===== config.mk =====
export PLATFORM = asap7
export DESIGN_NAME = control_sequencer_flat
export DESIGN_NICKNAME = d
export VERILOG_FILES = /design/src/rtl/control_sequencer_if.sv /design/src/rtl/control_sequencer.sv /design/src/flat_wrapper.sv
export SDC_FILE = /design/constraint.sdc
export NUM_CORES = 1
export LEC_CHECK = 0
export ABC_CLOCK_PERIOD_IN_PS = 320
export BUFFER_PORTS_ARGS = -buffer_cell BUFx4_ASAP7_75t_R
export CAP_MARGIN = 0
export CORE_MARGIN = 1
export CORE_UTILIZATION = 40
export CORNER = BC
export CTS_BUF_LIST = BUFx8_ASAP7_75t_R
export DETAILED_ROUTE_END_ITERATION = 8
export MAX_ROUTING_LAYER = M5
export PLACE_DENSITY = 0.68
export SLEW_MARGIN = 20
export SYNTH_ARGS = -nofsm -noshare
export SYNTH_HDL_FRONTEND = slang
export SYNTH_SLANG_ARGS = --single-unit

===== constraint.sdc =====
# times in ps, capacitances in fF
create_clock -name clk -period 320 [get_ports clk]
set_input_delay 16 -clock clk [delete_from_list [all_inputs] [get_ports clk]]
set_output_delay 16 -clock clk [all_outputs]
set_load 2 [all_outputs]

===== src/rtl/control_sequencer_if.sv =====
// rtl/control_sequencer_if.sv - control sequencer to datapath handshake and strobe bundle
interface control_sequencer_if;
  logic        start;
  logic [15:0] ir;
  logic        dr_zero;
  logic        load_PC;
  logic        load_AR;
  logic        load_IR;
  logic        load_DR;
  logic        load_AC;
  logic        increment_PC;
  logic        increment_AR;
  logic        increment_DR;
  logic        increment_AC;
  logic        clear_AC;
  logic        clear_SC_dbg;
  logic        mem_read;
  logic        mem_write;
  logic [2:0]  bus_sel;
  logic [1:0]  alu_op;
  logic [2:0]  t_state;
  logic        halted;

  modport master (
    input  start, ir, dr_zero,
    output load_PC, load_AR, load_IR, load_DR, load_AC,
    output increment_PC, increment_AR, increment_DR, increment_AC,
    output clear_AC, clear_SC_dbg, mem_read, mem_write,
    output bus_sel, alu_op, t_state, halted
  );

  modport slave (
    output start, ir, dr_zero,
    input  load_PC, load_AR, load_IR, load_DR, load_AC,
    input  increment_PC, increment_AR, increment_DR, increment_AC,
    input  clear_AC, clear_SC_dbg, mem_read, mem_write,
    input  bus_sel, alu_op, t_state, halted
  );
endinterface


===== src/rtl/control_sequencer.sv =====
// rtl/control_sequencer.sv - fetch/indirect/execute control sequencer for a basic accumulator CPU
module control_sequencer (
  input logic                 clk,
  input logic                 rst,
  control_sequencer_if.master bus
);
  localparam logic [1:0] S_IDLE   = 2'd0;
  localparam logic [1:0] S_RUN    = 2'd1;
  localparam logic [1:0] S_HALTED = 2'd2;

  logic [1:0] state;
  logic [2:0] sc;
  logic       i_bit;
  logic [2:0] opcode;
  logic       end_instr;
  logic       halt_req;
  logic       undef;

  logic unused_ir;
  assign unused_ir = ^{bus.ir[10:6], bus.ir[4:1]};

  assign bus.t_state      = sc;
  assign bus.halted       = (state == S_HALTED);
  assign bus.clear_SC_dbg = end_instr;

  always_comb begin
    bus.load_PC      = 1'b0;
    bus.load_AR      = 1'b0;
    bus.load_IR      = 1'b0;
    bus.load_DR      = 1'b0;
    bus.load_AC      = 1'b0;
    bus.increment_PC = 1'b0;
    bus.increment_AR = 1'b0;
    bus.increment_DR = 1'b0;
    bus.increment_AC = 1'b0;
    bus.clear_AC     = 1'b0;
    bus.mem_read     = 1'b0;
    bus.mem_write    = 1'b0;
    bus.bus_sel      = 3'd0;
    bus.alu_op       = 2'd0;
    end_instr        = 1'b0;
    halt_req         = 1'b0;
    undef            = 1'b0;
    if (state == S_RUN) begin
      case (sc)
        3'd0: begin
          bus.bus_sel = 3'd2;
          bus.load_AR = 1'b1;
        end
        3'd1: begin
          bus.bus_sel      = 3'd7;
          bus.mem_read     = 1'b1;
          bus.load_IR      = 1'b1;
          bus.increment_PC = 1'b1;
        end
        3'd2: begin
          bus.bus_sel = 3'd5;
          bus.load_AR = 1'b1;
        end
        3'd3: begin
          // Register-reference bits come straight from IR; opcode/I were latched at T2
          if (opcode == 3'd7) begin
            end_instr = 1'b1;
            if (!i_bit) begin
              bus.clear_AC     = bus.ir[11];
              bus.increment_AC = bus.ir[5];
              halt_req         = bus.ir[0];
            end
          end else if (i_bit) begin
            bus.bus_sel  = 3'd7;
            bus.mem_read = 1'b1;
            bus.load_AR  = 1'b1;
          end
        end
        3'd4: begin
          case (opcode)
            3'd0, 3'd1, 3'd2, 3'd6: begin
              bus.bus_sel  = 3'd7;
              bus.mem_read = 1'b1;
              bus.load_DR  = 1'b1;
            end
            3'd3: begin
              bus.bus_sel   = 3'd4;
              bus.mem_write = 1'b1;
              end_instr     = 1'b1;
            end
            3'd4: begin
              bus.bus_sel = 3'd1;
              bus.load_PC = 1'b1;
              end_instr   = 1'b1;
            end
            3'd5: begin
              bus.bus_sel      = 3'd2;
              bus.mem_write    = 1'b1;
              bus.increment_AR = 1'b1;
            end
            default: undef = 1'b1;
          endcase
        end
        3'd5: begin
          case (opcode)
            3'd0, 3'd1, 3'd2: begin
              bus.load_AC = 1'b1;
              bus.alu_op  = opcode[1:0];
              end_instr   = 1'b1;
            end
            3'd5: begin
              bus.bus_sel = 3'd1;
              bus.load_PC = 1'b1;
              end_instr   = 1'b1;
            end
            3'd6: bus.increment_DR = 1'b1;
            default: undef = 1'b1;
          endcase
        end
        3'd6: begin
          if (opcode == 3'd6) begin
            bus.bus_sel      = 3'd3;
            bus.mem_write    = 1'b1;
            bus.increment_PC = bus.dr_zero;
            end_instr        = 1'b1;
          end else begin
            undef = 1'b1;
          end
        end
        default: undef = 1'b1;
      endcase
    end
  end

  always_ff @(posedge clk) begin
    if (rst) begin
      state  <= S_IDLE;
      sc     <= 3'd0;
      i_bit  <= 1'b0;
      opcode <= 3'd0;
    end else begin
      case (state)
        S_IDLE: begin
          sc <= 3'd0;
          if (bus.start) state <= S_RUN;
        end
        S_RUN: begin
          if (sc == 3'd2) begin
            i_bit  <= bus.ir[15];
            opcode <= bus.ir[14:12];
          end
          if (halt_req) begin
            state <= S_HALTED;
            sc    <= 3'd0;
          end else if (end_instr || undef) begin
            sc <= 3'd0;
          end else begin
            sc <= sc + 3'd1;
          end
        end
        S_HALTED: sc <= 3'd0;
        default: begin
          state <= S_IDLE;
          sc    <= 3'd0;
        end
      endcase
    end
  end
endmodule


===== src/flat_wrapper.sv =====
// flat-port wrapper written by rule: the top's interface ports become plain ports
module control_sequencer_flat 
  (clk, rst, bus_start, bus_ir, bus_dr_zero, bus_load_PC, bus_load_AR, bus_load_IR, bus_load_DR, bus_load_AC, bus_increment_PC, bus_increment_AR, bus_increment_DR, bus_increment_AC, bus_clear_AC, bus_clear_SC_dbg, bus_mem_read, bus_mem_write, bus_bus_sel, bus_alu_op, bus_t_state, bus_halted);
  control_sequencer_if bus_i ();
  input logic clk;
  input logic rst;
  input wire logic [$bits(bus_i.start)-1:0] bus_start;
  input wire logic [$bits(bus_i.ir)-1:0] bus_ir;
  input wire logic [$bits(bus_i.dr_zero)-1:0] bus_dr_zero;
  output wire logic [$bits(bus_i.load_PC)-1:0] bus_load_PC;
  output wire logic [$bits(bus_i.load_AR)-1:0] bus_load_AR;
  output wire logic [$bits(bus_i.load_IR)-1:0] bus_load_IR;
  output wire logic [$bits(bus_i.load_DR)-1:0] bus_load_DR;
  output wire logic [$bits(bus_i.load_AC)-1:0] bus_load_AC;
  output wire logic [$bits(bus_i.increment_PC)-1:0] bus_increment_PC;
  output wire logic [$bits(bus_i.increment_AR)-1:0] bus_increment_AR;
  output wire logic [$bits(bus_i.increment_DR)-1:0] bus_increment_DR;
  output wire logic [$bits(bus_i.increment_AC)-1:0] bus_increment_AC;
  output wire logic [$bits(bus_i.clear_AC)-1:0] bus_clear_AC;
  output wire logic [$bits(bus_i.clear_SC_dbg)-1:0] bus_clear_SC_dbg;
  output wire logic [$bits(bus_i.mem_read)-1:0] bus_mem_read;
  output wire logic [$bits(bus_i.mem_write)-1:0] bus_mem_write;
  output wire logic [$bits(bus_i.bus_sel)-1:0] bus_bus_sel;
  output wire logic [$bits(bus_i.alu_op)-1:0] bus_alu_op;
  output wire logic [$bits(bus_i.t_state)-1:0] bus_t_state;
  output wire logic [$bits(bus_i.halted)-1:0] bus_halted;
  assign bus_i.start = bus_start;
  assign bus_i.ir = bus_ir;
  assign bus_i.dr_zero = bus_dr_zero;
  assign bus_load_PC = bus_i.load_PC;
  assign bus_load_AR = bus_i.load_AR;
  assign bus_load_IR = bus_i.load_IR;
  assign bus_load_DR = bus_i.load_DR;
  assign bus_load_AC = bus_i.load_AC;
  assign bus_increment_PC = bus_i.increment_PC;
  assign bus_increment_AR = bus_i.increment_AR;
  assign bus_increment_DR = bus_i.increment_DR;
  assign bus_increment_AC = bus_i.increment_AC;
  assign bus_clear_AC = bus_i.clear_AC;
  assign bus_clear_SC_dbg = bus_i.clear_SC_dbg;
  assign bus_mem_read = bus_i.mem_read;
  assign bus_mem_write = bus_i.mem_write;
  assign bus_bus_sel = bus_i.bus_sel;
  assign bus_alu_op = bus_i.alu_op;
  assign bus_t_state = bus_i.t_state;
  assign bus_halted = bus_i.halted;
  control_sequencer u_core (.clk(clk), .rst(rst), .bus(bus_i));
endmodule

* Word level (Yosys, flattened, before mapping)
Index checks and enable logic that the tools add are counted.
Word-level totals: word-level logic and storage cells 104, output and inout bits 22, bits in registers 9
Operators by class: $add $sub $neg 1, bitwise gates (word level) 2, mux-type cells 64, equality and inequality tests 17, reduce and logical (&&, ||, !) cells 16
Operators by type and width (count):
- 1-bit 2-to-1 mux | 45
- 3-bit == test, second input constant | 7
- 3-bit case mux with 7 select lines | 1
- 4-bit OR reduction | 4
- 3-bit by 2-bit == test with 1-bit output, second input constant | 4
- 2-bit 2-to-1 mux | 6
- 3-bit case mux with 4 select lines | 1
- 3-bit 2-to-1 mux | 3
- 1-bit case mux with 2 select lines | 4
- 1-bit case mux with 4 select lines | 2
- 7-bit OR reduction | 1
- 3-bit by 1-bit == test with 1-bit output, second input constant | 2
- 3-bit zero test | 2
- 2-bit case mux with 3 select lines | 1
- 2-bit OR reduction | 3
- 5-bit OR reduction | 1
- 3-bit by 1-bit adder with 3-bit output, second input constant | 1
- 1-bit case mux with 3 select lines | 1
- 3-bit AND reduction | 1
- 3-bit OR reduction | 1
- 2-bit by 1-bit == test with 1-bit output, second input constant | 1
- 2-bit == test, second input constant | 1
- 2-bit zero test | 1
- 2-bit by 1-bit inequality test with 1-bit output, second input constant | 1
- other kinds (4) | 5

* Longest topological paths before layout
Gate-level depths: netlist (run 1).
depth in word-level cells 7, mapped depth 6

* Worst setup path before layout (run 1)
No wires, ideal clock.
path type reg2reg, start register u_core.opcode[1], end register u_core.sc[0], in the netlist u_core.bus.t_state[0], path slack 149.3 ps, stages on the path, launching flop included 6, setup time 14.9 ps, required time 305.1 ps, data arrival time 155.8 ps, cells stage by stage DFFHQNx1 -> INVx1 -> AND3x1 -> NAND3x2 -> OA211x2 -> AND5x1
On the way: cells in the longest elaborated chain, start to end 7
RTL lines:
- start: declaration | line control_sequencer.sv:14 | logic [2:0] opcode;
- start signal: assignment | line control_sequencer.sv:146 | opcode <= bus.ir[14:12];
- 3-bit by 2-bit == test with 1-bit output (tied with other cells) | line control_sequencer.sv:76 | case (opcode)
- 7-bit OR reduction (no source line) (tied with other cells)
- 1-bit 2-to-1 mux (on tied branches) | line control_sequencer.sv:76, control_sequencer.sv:101
- 1-bit case mux with 4 select lines | line control_sequencer.sv:45 | case (sc)
- 1-bit 2-to-1 mux | line control_sequencer.sv:44 | if (state == S_RUN) begin
- 1-bit logical OR | line control_sequencer.sv:151 | end else if (end_instr || undef) begin
- 4-bit OR reduction (no source line) *
- end signal: assignment | line control_sequencer.sv:154 | sc <= sc + 3'd1;
- end: declaration | line control_sequencer.sv:12 | logic [2:0] sc;
Every way passes the cells marked *; elsewhere a longest branch is shown, timed or not. A chain may end at the register's enable or synchronous reset.

* Worst setup path after layout (run 1)
start register u_core.opcode[1], end output bus_clear_SC_dbg
On the way: cells in the longest elaborated chain, start to end 5
RTL lines:
- 3-bit by 1-bit == test with 1-bit output (tied with other cells) | line control_sequencer.sv:101 | case (opcode)
- 4-bit OR reduction (no source line) or 2-bit OR reduction (tied branches)
- 1-bit 2-to-1 mux (on tied branches) | line control_sequencer.sv:101, control_sequencer.sv:76
- 1-bit case mux with 4 select lines * | line control_sequencer.sv:45
- 1-bit 2-to-1 mux * | line control_sequencer.sv:44
- end: declaration | line flat_wrapper.sv:20 | output wire logic [$bits(bus_i.clear_SC_dbg)-1:0] bus_clear_SC_dbg;
Marks and branches as above.

==> results of run 1 <==
[cell usage in the layout, fill, tap and decap left out, drive strengths merged, types with 2 or more instances in the layout]
master  instances
BUF            36
OR4             2
NOR2            5
OR3             5
AND3           14
OA21            4
OR2             2
AND4            4
DFFHQN          9
INV            12
AND2            9
XOR2            2
NAND2           8
AND5            5
AOI21           2
AO21            8
AO32            4
OA211           8
[area by class of cell]
class | instances | share of cell area, %
flip-flops and latches | 9 | 15.2
multi-input cells | 87 | 52.1
repair buffers | 33 | 19.3
clock buffers | 3 | 3.04
well taps | 40 | 6.75
inverters | 11 | 3.38
clock inverters | 1 | 0.253
[metal layers]
layer	vias to the layer above	track usage, %	part of all wire [%]
M7	-	-	0
M3	66	12.4	48
M6	0	-	0
M5	0	1.72	2.4
M2	598	14.6	39
M4	12	2.73	10
M1	479	-	-
[tightest hold or removal path, cell delays in order]
cell and delay (ps):
BUFx2 10, BUFx4 16, AOI21x1 5
[sequential cells by signal, summed over array words and instances, names as in the netlist]
signal and cells:
u_core.bus.t_state 3, u_core.i_bit 1, u_core.opcode 3, u_core.state 2
[worst max-delay path by stage]
stage,end,cells after the start
after global placement,bus_clear_SC_dbg,6
final,bus_clear_SC_dbg,6
after CTS,bus_clear_SC_dbg,6
after global routing,bus_clear_SC_dbg,6
after floorplan,u_core.bus.t_state[0],5
after detailed placement,bus_clear_SC_dbg,6
[power by group through the flow]
stage	Clock [uW]	Combinational (uW)	Sequential, uW
after floorplan	0	17.1	45.6
after global placement	0	23.6	47.2
after detailed placement	0	23.8	47.2
after CTS	59.8	24.0	46.2
after global routing	61.5	25.0	46.3
final	59.7	24.0	46.2
[kinds of logic after synthesis]
logic type,share of synthesized area (%)
and+or+nand+nor,41.9
AOI/OAI and AO/OA,23.0
buffers and inverters,11.4
DFF,20.0
xor gates and xnor gates,3.67
[metrics by stage]
| stage | instance area (sq um) | worst slack [ps] |
|---|---|---|
| 2_1_floorplan | 13.1 | 149 |
| 3_3_place_gp | 16.6 | 101 |
| 4_1_cts | 17.3 | 65.2 |
| 6_report | 17.3 | 63.0 |
| 5_1_grt | 17.3 | 56.6 |
| 3_5_place_dp | 16.6 | 100 |
[what timing repair did]
action                     CTS  global route
setup endpoints to repair    0             0
resized for setup            0             0
hold buffers                 1             0
hold endpoints to repair     1             0
==> impl_metrics.env, run 1 <==
export IMPL_status="finished clean"
export IMPL_cts_sinks=9
export IMPL_dieArea_sq_um=59.7
export IMPL_die_width_um=7.73
export IMPL_async_flop_share_pct=0
export IMPL_final_cells=184
export IMPL_fin_crit_sh_pct=80.3
export IMPL_max_freq_mhz=3890
export IMPL_viasPerCell=6.28
export IMPL_n_fill_cell=184
export IMPL_power_density_mw_per_mm2=7520
export IMPL_yosysMostFrequentCell="AND3x1"
export IMPL_start_util_pct=42.9
export IMPL_finalWirelength_um=297
export IMPL_first_pass_iters=4
export IMPL_wl_m2_um=116
export IMPL_yosysWarnings=1
export IMPL_path_class="flip-flop to output pin"
export IMPL_cp_slowest_cell="DFFHQNx1"
export IMPL_r2r_end="u_core.bus.t_state[0]"
export IMPL_power_frac_seq_pct=35.6
export IMPL_n_antenna_cell=0
export IMPL_route_detailed_drc=0
export IMPL_power_frac_comb_pct=18.4
export IMPL_root_buffer="BUFx8"
export IMPL_yosysTopAreaCell="DFFHQNx1"
export IMPL_period_needed_ps=257
export IMPL_cp_start_kind="flip-flop"
export IMPL_synth_fp_nets=136
export IMPL_synth_common_cells="AND3x1 (13), DFFHQNx1 (9), AND2x2 (8), NAND2x1 (8), OA211x2 (8)"
export IMPL_avgRoutedWirePerCell_um=1.61
export IMPL_whs_path_depth=3
export IMPL_vias=1155
export IMPL_hold_path_class="input pin to flip-flop"
export IMPL_first_iter_violations=48
export IMPL_ys_seq_area_share_pct=20.0
export IMPL_final_setup_skew_ps=0.884
export IMPL_hpwl_um=233
export IMPL_clkPwrFrac_pct=46.0
export IMPL_syn_area_per_cell_sq_um=0.113
export IMPL_synthFlopType="DFFHQNx1"
export IMPL_p_sw_share_pct=22.5
export IMPL_synth_cell_type_count=32
export IMPL_peakVddDrop_v=0.00543
export IMPL_portBuffers=32
export IMPL_crit_arrival_ps=241
export IMPL_relSlewSlack_pct=68.2
export IMPL_gr_total_overflow=0
export IMPL_grt_max_degree=18
export IMPL_routed_wl_m4_um=30
export IMPL_netlist_area_sq_um=13.1
export IMPL_grt_util_all_layers_pct=8.37
export IMPL_power_switching_uw=29.2
export IMPL_leakagePower_uw=0.0117
export IMPL_cts_made_buffers=3
export IMPL_ys_ff_latch=9
export IMPL_cp_top_family="flip-flops"
export IMPL_final_nets=165
export IMPL_cts_buffer_depth=2
export IMPL_reg2reg_from="u_core.bus.t_state[1]"
export IMPL_die_height_um=7.73
export IMPL_worst_pin_slew_ps=102
export IMPL_cap_violations=0
export IMPL_route_m3_wl_um=143
export IMPL_syn2layout_area_growth_pct=31.7
export IMPL_ios=42
export IMPL_critPathRequiredTime_ps=304
export IMPL_num_rows=20
export IMPL_hold_viol=0
export IMPL_multiInputGateArea_sq_um=9.00
export IMPL_grt_first_pass_wirelength_um=497
export IMPL_hp_start="rst"
export IMPL_finalWeightedCongestion=0.559
export IMPL_power_uw=130
export IMPL_fin_util_pct=56.4
export IMPL_crit_path_cell_trace="INVx1 -> AND3x1 -> NAND3x2 -> OA211x2 -> NOR2x1 -> BUFx4"
export IMPL_synth_top_area_share_pct=20.0
export IMPL_rsz0062_at_grt="false"
export IMPL_htree_levels=1
export IMPL_cp_max_fo=14
export IMPL_synth_top_cells_by_area="DFFHQNx1 (20%), AND3x1 (8.7%), OA211x2 (7.1%)"
export IMPL_finalMaxSlewViolations=0
export IMPL_cts_tree="done"
export IMPL_max_stage_delay_ps=68
export IMPL_whs_ps=5.41
export IMPL_rr_worst_depth=5
export IMPL_post_cts_setup_buffers=0
export IMPL_cp_end_kind="output pin"
export IMPL_power_internal_uw=101
export IMPL_crit_buf_inv=2
export IMPL_finalSetupTns_ps=0
export IMPL_core_sq_um=30.6
export IMPL_layout_drive_gt1_share_pct=48.6
export IMPL_first_global_vias=1116
export IMPL_cts_clk_slew_worst_paths_ps=8
export IMPL_hold_path_endpoint="u_core.state[0]"
export IMPL_r2r_slack_ps=108
export IMPL_finalSetupViolCount=0
export IMPL_syn_inst=116
export IMPL_regArea_sq_um=2.62
export IMPL_final_antenna_net_count=0
export IMPL_critPathLaunch="u_core.opcode[1]"
export IMPL_dp_cells=179
export IMPL_clock_latency_ps=32
(Power assumes the default switching activity.)
==> run 2: changes to the inputs <==
- ABC_CLOCK_PERIOD_IN_PS: 320 -> 225
- PLACE_DENSITY: 0.68 -> 0.71
- clock period: 320 -> 225 ps (I/O delays scaled with it)
==> impl_metrics.env, run 2 (synthesis gave the netlist of run 1 again) <==
export IMPL_status="finished clean"
export IMPL_final_nets=174
export IMPL_num_rows=20
export IMPL_avgRoutedWirePerCell_um=1.62
export IMPL_dieArea_sq_um=59.7
export IMPL_fin_crit_sh_pct=98.4
export IMPL_finalWirelength_um=312
export IMPL_finalMaxSlewViolations=0
export IMPL_max_freq_mhz=4520
export IMPL_clkPwrFrac_pct=45.8
export IMPL_final_antenna_net_count=0
export IMPL_cap_violations=0
export IMPL_vias=1249
export IMPL_setup_slack_ps=3.55
export IMPL_whs_ps=0.582
export IMPL_power_frac_seq_pct=34.1
export IMPL_final_cell_mix="BUFx4 (32), AND3x1 (12), BUFx3 (9)"
export IMPL_first_pass_iters=2
export IMPL_final_area_sq_um=18.1
export IMPL_final_setup_skew_ps=0.750
export IMPL_path_class="flip-flop to output pin"
export IMPL_power_frac_comb_pct=20.1
export IMPL_hold_path_class="input pin to flip-flop"
export IMPL_dp_slack_ps=32.1
export IMPL_gr_total_overflow=0
export IMPL_die_height_um=7.73
export IMPL_route_detailed_drc=0
export IMPL_root_buffer="BUFx8"
export IMPL_core_sq_um=30.6
export IMPL_clock_latency_ps=32
export IMPL_relSlewSlack_pct=79.4
export IMPL_finalWeightedCongestion=0.555
export IMPL_period_needed_ps=221
export IMPL_crit_arrival_ps=210
export IMPL_syn2layout_area_growth_pct=38.0
export IMPL_cts_sinks=9
export IMPL_first_iter_violations=26
export IMPL_first_global_vias=1156
export IMPL_cts_tree="done"
export IMPL_grt_util_all_layers_pct=8.54
export IMPL_cts_clk_slew_worst_paths_ps=8
export IMPL_power_internal_uw=144
export IMPL_hpwl_um=245
export IMPL_cts_buffer_depth=2
export IMPL_mostFrequentLayoutCell="BUFx4"
export IMPL_cp_max_fo=5
export IMPL_power_uw=186
export IMPL_die_width_um=7.73
export IMPL_grt_max_degree=14
export IMPL_viasPerCell=6.47
export IMPL_cp_end_kind="output pin"
export IMPL_cts_made_buffers=3
export IMPL_leakagePower_uw=0.0132
export IMPL_worst_pin_slew_ps=65.8
export IMPL_portBuffers=32
export IMPL_power_density_mw_per_mm2=10300
export IMPL_htree_levels=1
export IMPL_ios=42
export IMPL_power_switching_uw=42.3
export IMPL_grt_first_pass_wirelength_um=510
export IMPL_peakVddDrop_v=0.00594
export IMPL_critPathRequiredTime_ps=214
export IMPL_start_util_pct=42.9
export IMPL_placed_area_sq_um=17.2
export IMPL_layout_drive_gt1_share_pct=53.6
export IMPL_finalSetupViolCount=0
export IMPL_hold_viol=0
export IMPL_r2r_slack_ps=43
export IMPL_rsz0062_at_grt="true"
export IMPL_finalSetupTns_ps=0
export IMPL_p_sw_share_pct=22.7
export IMPL_cp_start_kind="flip-flop"
export IMPL_n_antenna_cell=0
run 2: cell count changes in the layout (fill, tap and decap cells not counted), sizes merged:
| cell | change |
|---|---|
| BUF | +9 |
run 2: routing by layer:
metal	global-route usage, %	wire (um)	vias to the layer above
M3	13.5	151	83
M5	2.15	8	0
M7	-	0	-
M4	2.66	34	17
M2	13.7	118	653
M6	-	0	0
M1	-	-	496
run 2: power groups by stage:
stage | combinational (uW) | clock [uW] | sequential (uW)
after floorplan | 24.3 | 0 | 64.9
after detailed placement | 36.8 | 0 | 65.0
after global placement | 36.4 | 0 | 65.0
after global routing | 38.7 | 88.1 | 63.6
final | 37.4 | 85.3 | 63.6
after CTS | 37.3 | 85.7 | 63.6
run 2: stage by stage:
step / std cells / util [%]
6_report: 193 / 59.1
4_1_cts: 192 / 58.8
5_1_grt: 193 / 59.1
3_3_place_gp: 185 / 56.0
2_1_floorplan: 116 / -
3_5_place_dp: 185 / 56.0
run 2: layout make-up:
class / instances / area [sq um]
Clock buffer: 3 / 0.525
Clock inverter: 1 / 0.0437
Fill cell: 182 / 12.5
Inverter: 11 / 0.583
Multi-Input combinational cell: 87 / 9.01
Sequential cell: 9 / 2.65
Tap cell: 40 / 1.17
Timing Repair Buffer: 42 / 4.13
run 2: final timing paths:
kind               startpoint                     to  cells past startpoint
max          u_core.opcode[2]         bus_bus_sel[0]                      6
min                       rst        u_core.state[0]                      3
max reg2reg  u_core.opcode[0]  u_core.bus.t_state[1]                      6
min reg2reg   u_core.state[0]        u_core.state[0]                      3
run 2: critical path, stage by stage, from the launching register on:
cell and delay (ps):
DFFHQNx2 49, OR3x1 31, AO21x1 20, OA211x2 24, AO221x1 22, AND2x2 14
BUFx4 19
run 2: repair_timing:
item                                    4_1_cts  5_1_grt
gates resized for setup                       1        2
endpoints found under the hold margin         1        0
hold buffers                                  1        0
setup buffers                                 2        1
endpoints found under the setup margin        2        2
==> run 3: changes to the inputs <==
- BUFFER_PORTS_ARGS: -buffer_cell BUFx4_ASAP7_75t_R -> not set
- DONT_BUFFER_PORTS: not set -> 1
- PLACE_DENSITY: 0.71 -> not set
==> impl_metrics.env, run 3 (synthesis gave the netlist of run 1 again) <==
export IMPL_status="finished clean"
export IMPL_route_detailed_drc=0
export IMPL_finalMaxSlewViolations=0
export IMPL_path_class="flip-flop to output pin"
export IMPL_fin_crit_sh_pct=97.3
export IMPL_final_setup_skew_ps=0.671
export IMPL_grt_util_all_layers_pct=8.27
export IMPL_first_iter_violations=33
export IMPL_power_uw=178
export IMPL_num_rows=20
export IMPL_period_needed_ps=219
export IMPL_syn2layout_area_growth_pct=14.2
export IMPL_power_switching_uw=40.7
export IMPL_core_sq_um=30.6
export IMPL_cts_buffer_depth=2
export IMPL_final_nets=145
export IMPL_final_area_sq_um=15.0
export IMPL_critPathRequiredTime_ps=214
export IMPL_cts_tree="done"
export IMPL_grt_max_degree=14
export IMPL_post_cts_setup_buffers=0
export IMPL_clkPwrFrac_pct=47.6
export IMPL_ios=42
export IMPL_die_width_um=7.73
export IMPL_gr_total_overflow=0
export IMPL_cp_end_kind="output pin"
export IMPL_final_antenna_net_count=0
export IMPL_power_frac_seq_pct=35.9
export IMPL_portBuffers=0
export IMPL_power_frac_comb_pct=16.5
export IMPL_cp_start_kind="flip-flop"
export IMPL_cts_made_buffers=3
export IMPL_grt_first_pass_wirelength_um=483
export IMPL_max_stage_delay_ps=59
export IMPL_start_util_pct=42.9
export IMPL_dieArea_sq_um=59.7
export IMPL_cts_sinks=9
export IMPL_die_height_um=7.73
export IMPL_finalSetupTns_ps=0
export IMPL_viasPerCell=6.73
export IMPL_layout_drive_gt1_share_pct=41.9
export IMPL_crit_buf_inv=0
export IMPL_regArea_sq_um=2.65
export IMPL_n_fill_cell=180
export IMPL_p_sw_share_pct=22.9
export IMPL_n_antenna_cell=0
export IMPL_crit_arrival_ps=208
export IMPL_worst_pin_slew_ps=67.6
export IMPL_route_m3_wl_um=129
export IMPL_htree_levels=1
export IMPL_finalWeightedCongestion=0.544
export IMPL_leakagePower_uw=0.00981
export IMPL_placed_area_sq_um=13.8
export IMPL_cp_slowest_cell="DFFHQNx2"
export IMPL_wl_m2_um=127
export IMPL_multiInputGateArea_sq_um=9.00
export IMPL_hold_path_class="input pin to flip-flop"
export IMPL_cp_max_fo=11
export IMPL_cp_top_family="compound AO/OA/AOI/OAI gates"
export IMPL_peakVddDrop_v=0.00450
export IMPL_root_buffer="BUFx8"
export IMPL_cts_clk_slew_worst_paths_ps=8
export IMPL_clock_latency_ps=32
export IMPL_first_pass_iters=2
export IMPL_rsz0062_at_grt="false"
export IMPL_power_internal_uw=137
export IMPL_finalWirelength_um=302
export IMPL_routed_wl_m4_um=30
export IMPL_max_freq_mhz=4570
export IMPL_vias=1104
export IMPL_cap_violations=0
export IMPL_power_density_mw_per_mm2=11900
export IMPL_hold_viol=0
export IMPL_finalSetupViolCount=0
export IMPL_hpwl_um=233
export IMPL_first_global_vias=1049
export IMPL_avgRoutedWirePerCell_um=1.84
export IMPL_mostFrequentLayoutCell="AND3x1"
export IMPL_crit_path_cell_trace="OR3x1 -> AO21x1 -> OA211x2 -> AO221x1 -> AND2x2"
export IMPL_relSlewSlack_pct=78.9
[run 3: cell types whose count changed in the layout (fill, tap and decap cells not counted)]
cell | before | now
AND3x2 | 2 | 1
AND3x1 | 12 | 13
BUFx2 | 1 | 8
BUFx4 | 32 | 0
BUFx3 | 9 | 5
[run 3: final cells by class]
class | instances | share of cell area [%]
Multi-Input combinational cell | 87 | 60.0
Clock inverter | 1 | 0.292
Tap cell | 40 | 7.78
Inverter | 11 | 3.89
Sequential cell | 9 | 17.7
Clock buffer | 3 | 3.50
Timing Repair Buffer | 13 | 6.81
[run 3: worst register-to-register path: stages, from the launching register on]
cell      delay [ps]
DFFHQNx1          63
INVx4             19
AND2x4            22
NAND3x2           16
OA211x2           26
AND5x1            29
[run 3: final timing paths]
path	startpoint	to	slack [ps]	cells after the start
setup / recovery	u_core.opcode[0]	bus_bus_sel[0]	6	5
hold / removal	bus_ir[15]	u_core.i_bit	0.09	2
setup reg to reg	u_core.bus.t_state[2]	u_core.bus.t_state[1]	40	5
hold reg to reg	u_core.i_bit	u_core.i_bit	60	2
[run 3: metal layers]
layer	GRT usage [%]	share of wire, %	vias to the layer above
M1	-	-	438
M2	14.9	42	588
M3	11.3	43	63
M4	2.38	9.9	15
M5	2.72	4.6	0
M6	-	0	0
M7	-	0	-
[run 3: per-stage QoR]
| stage | util (%) | hold slack (ps) | setup WS (ps) | instances |
|---|---|---|---|---|
| after floorplan | - | 5.98 | 54.3 | 116 |
| after global routing | 49.0 | 0.0507 | 1.10 | 164 |
| after global placement | 45.1 | 6.22 | 33.1 | 152 |
| final | 49.0 | 0.0914 | 6.01 | 164 |
| after CTS | 48.9 | 0.0479 | 3.98 | 164 |
| after detailed placement | 45.1 | 6.38 | 32.5 | 152 |
[run 3: what timing repair did]
item                                    CTS  global route
endpoints found under the setup margin    1             1
gates resized for setup                   1             1
hold endpoints to repair                  6             0
hold buffers                              8             0
[run 3: power groups by stage]
stage,Combinational (uW),Clock (uW),Sequential (uW)
6_report,29.3,84.7,63.7
5_1_grt,30.7,87.8,63.8
4_1_cts,29.4,85.9,63.7
3_5_place_dp,26.0,0,65.1
3_3_place_gp,25.7,0,65.0
2_1_floorplan,24.3,0,64.9
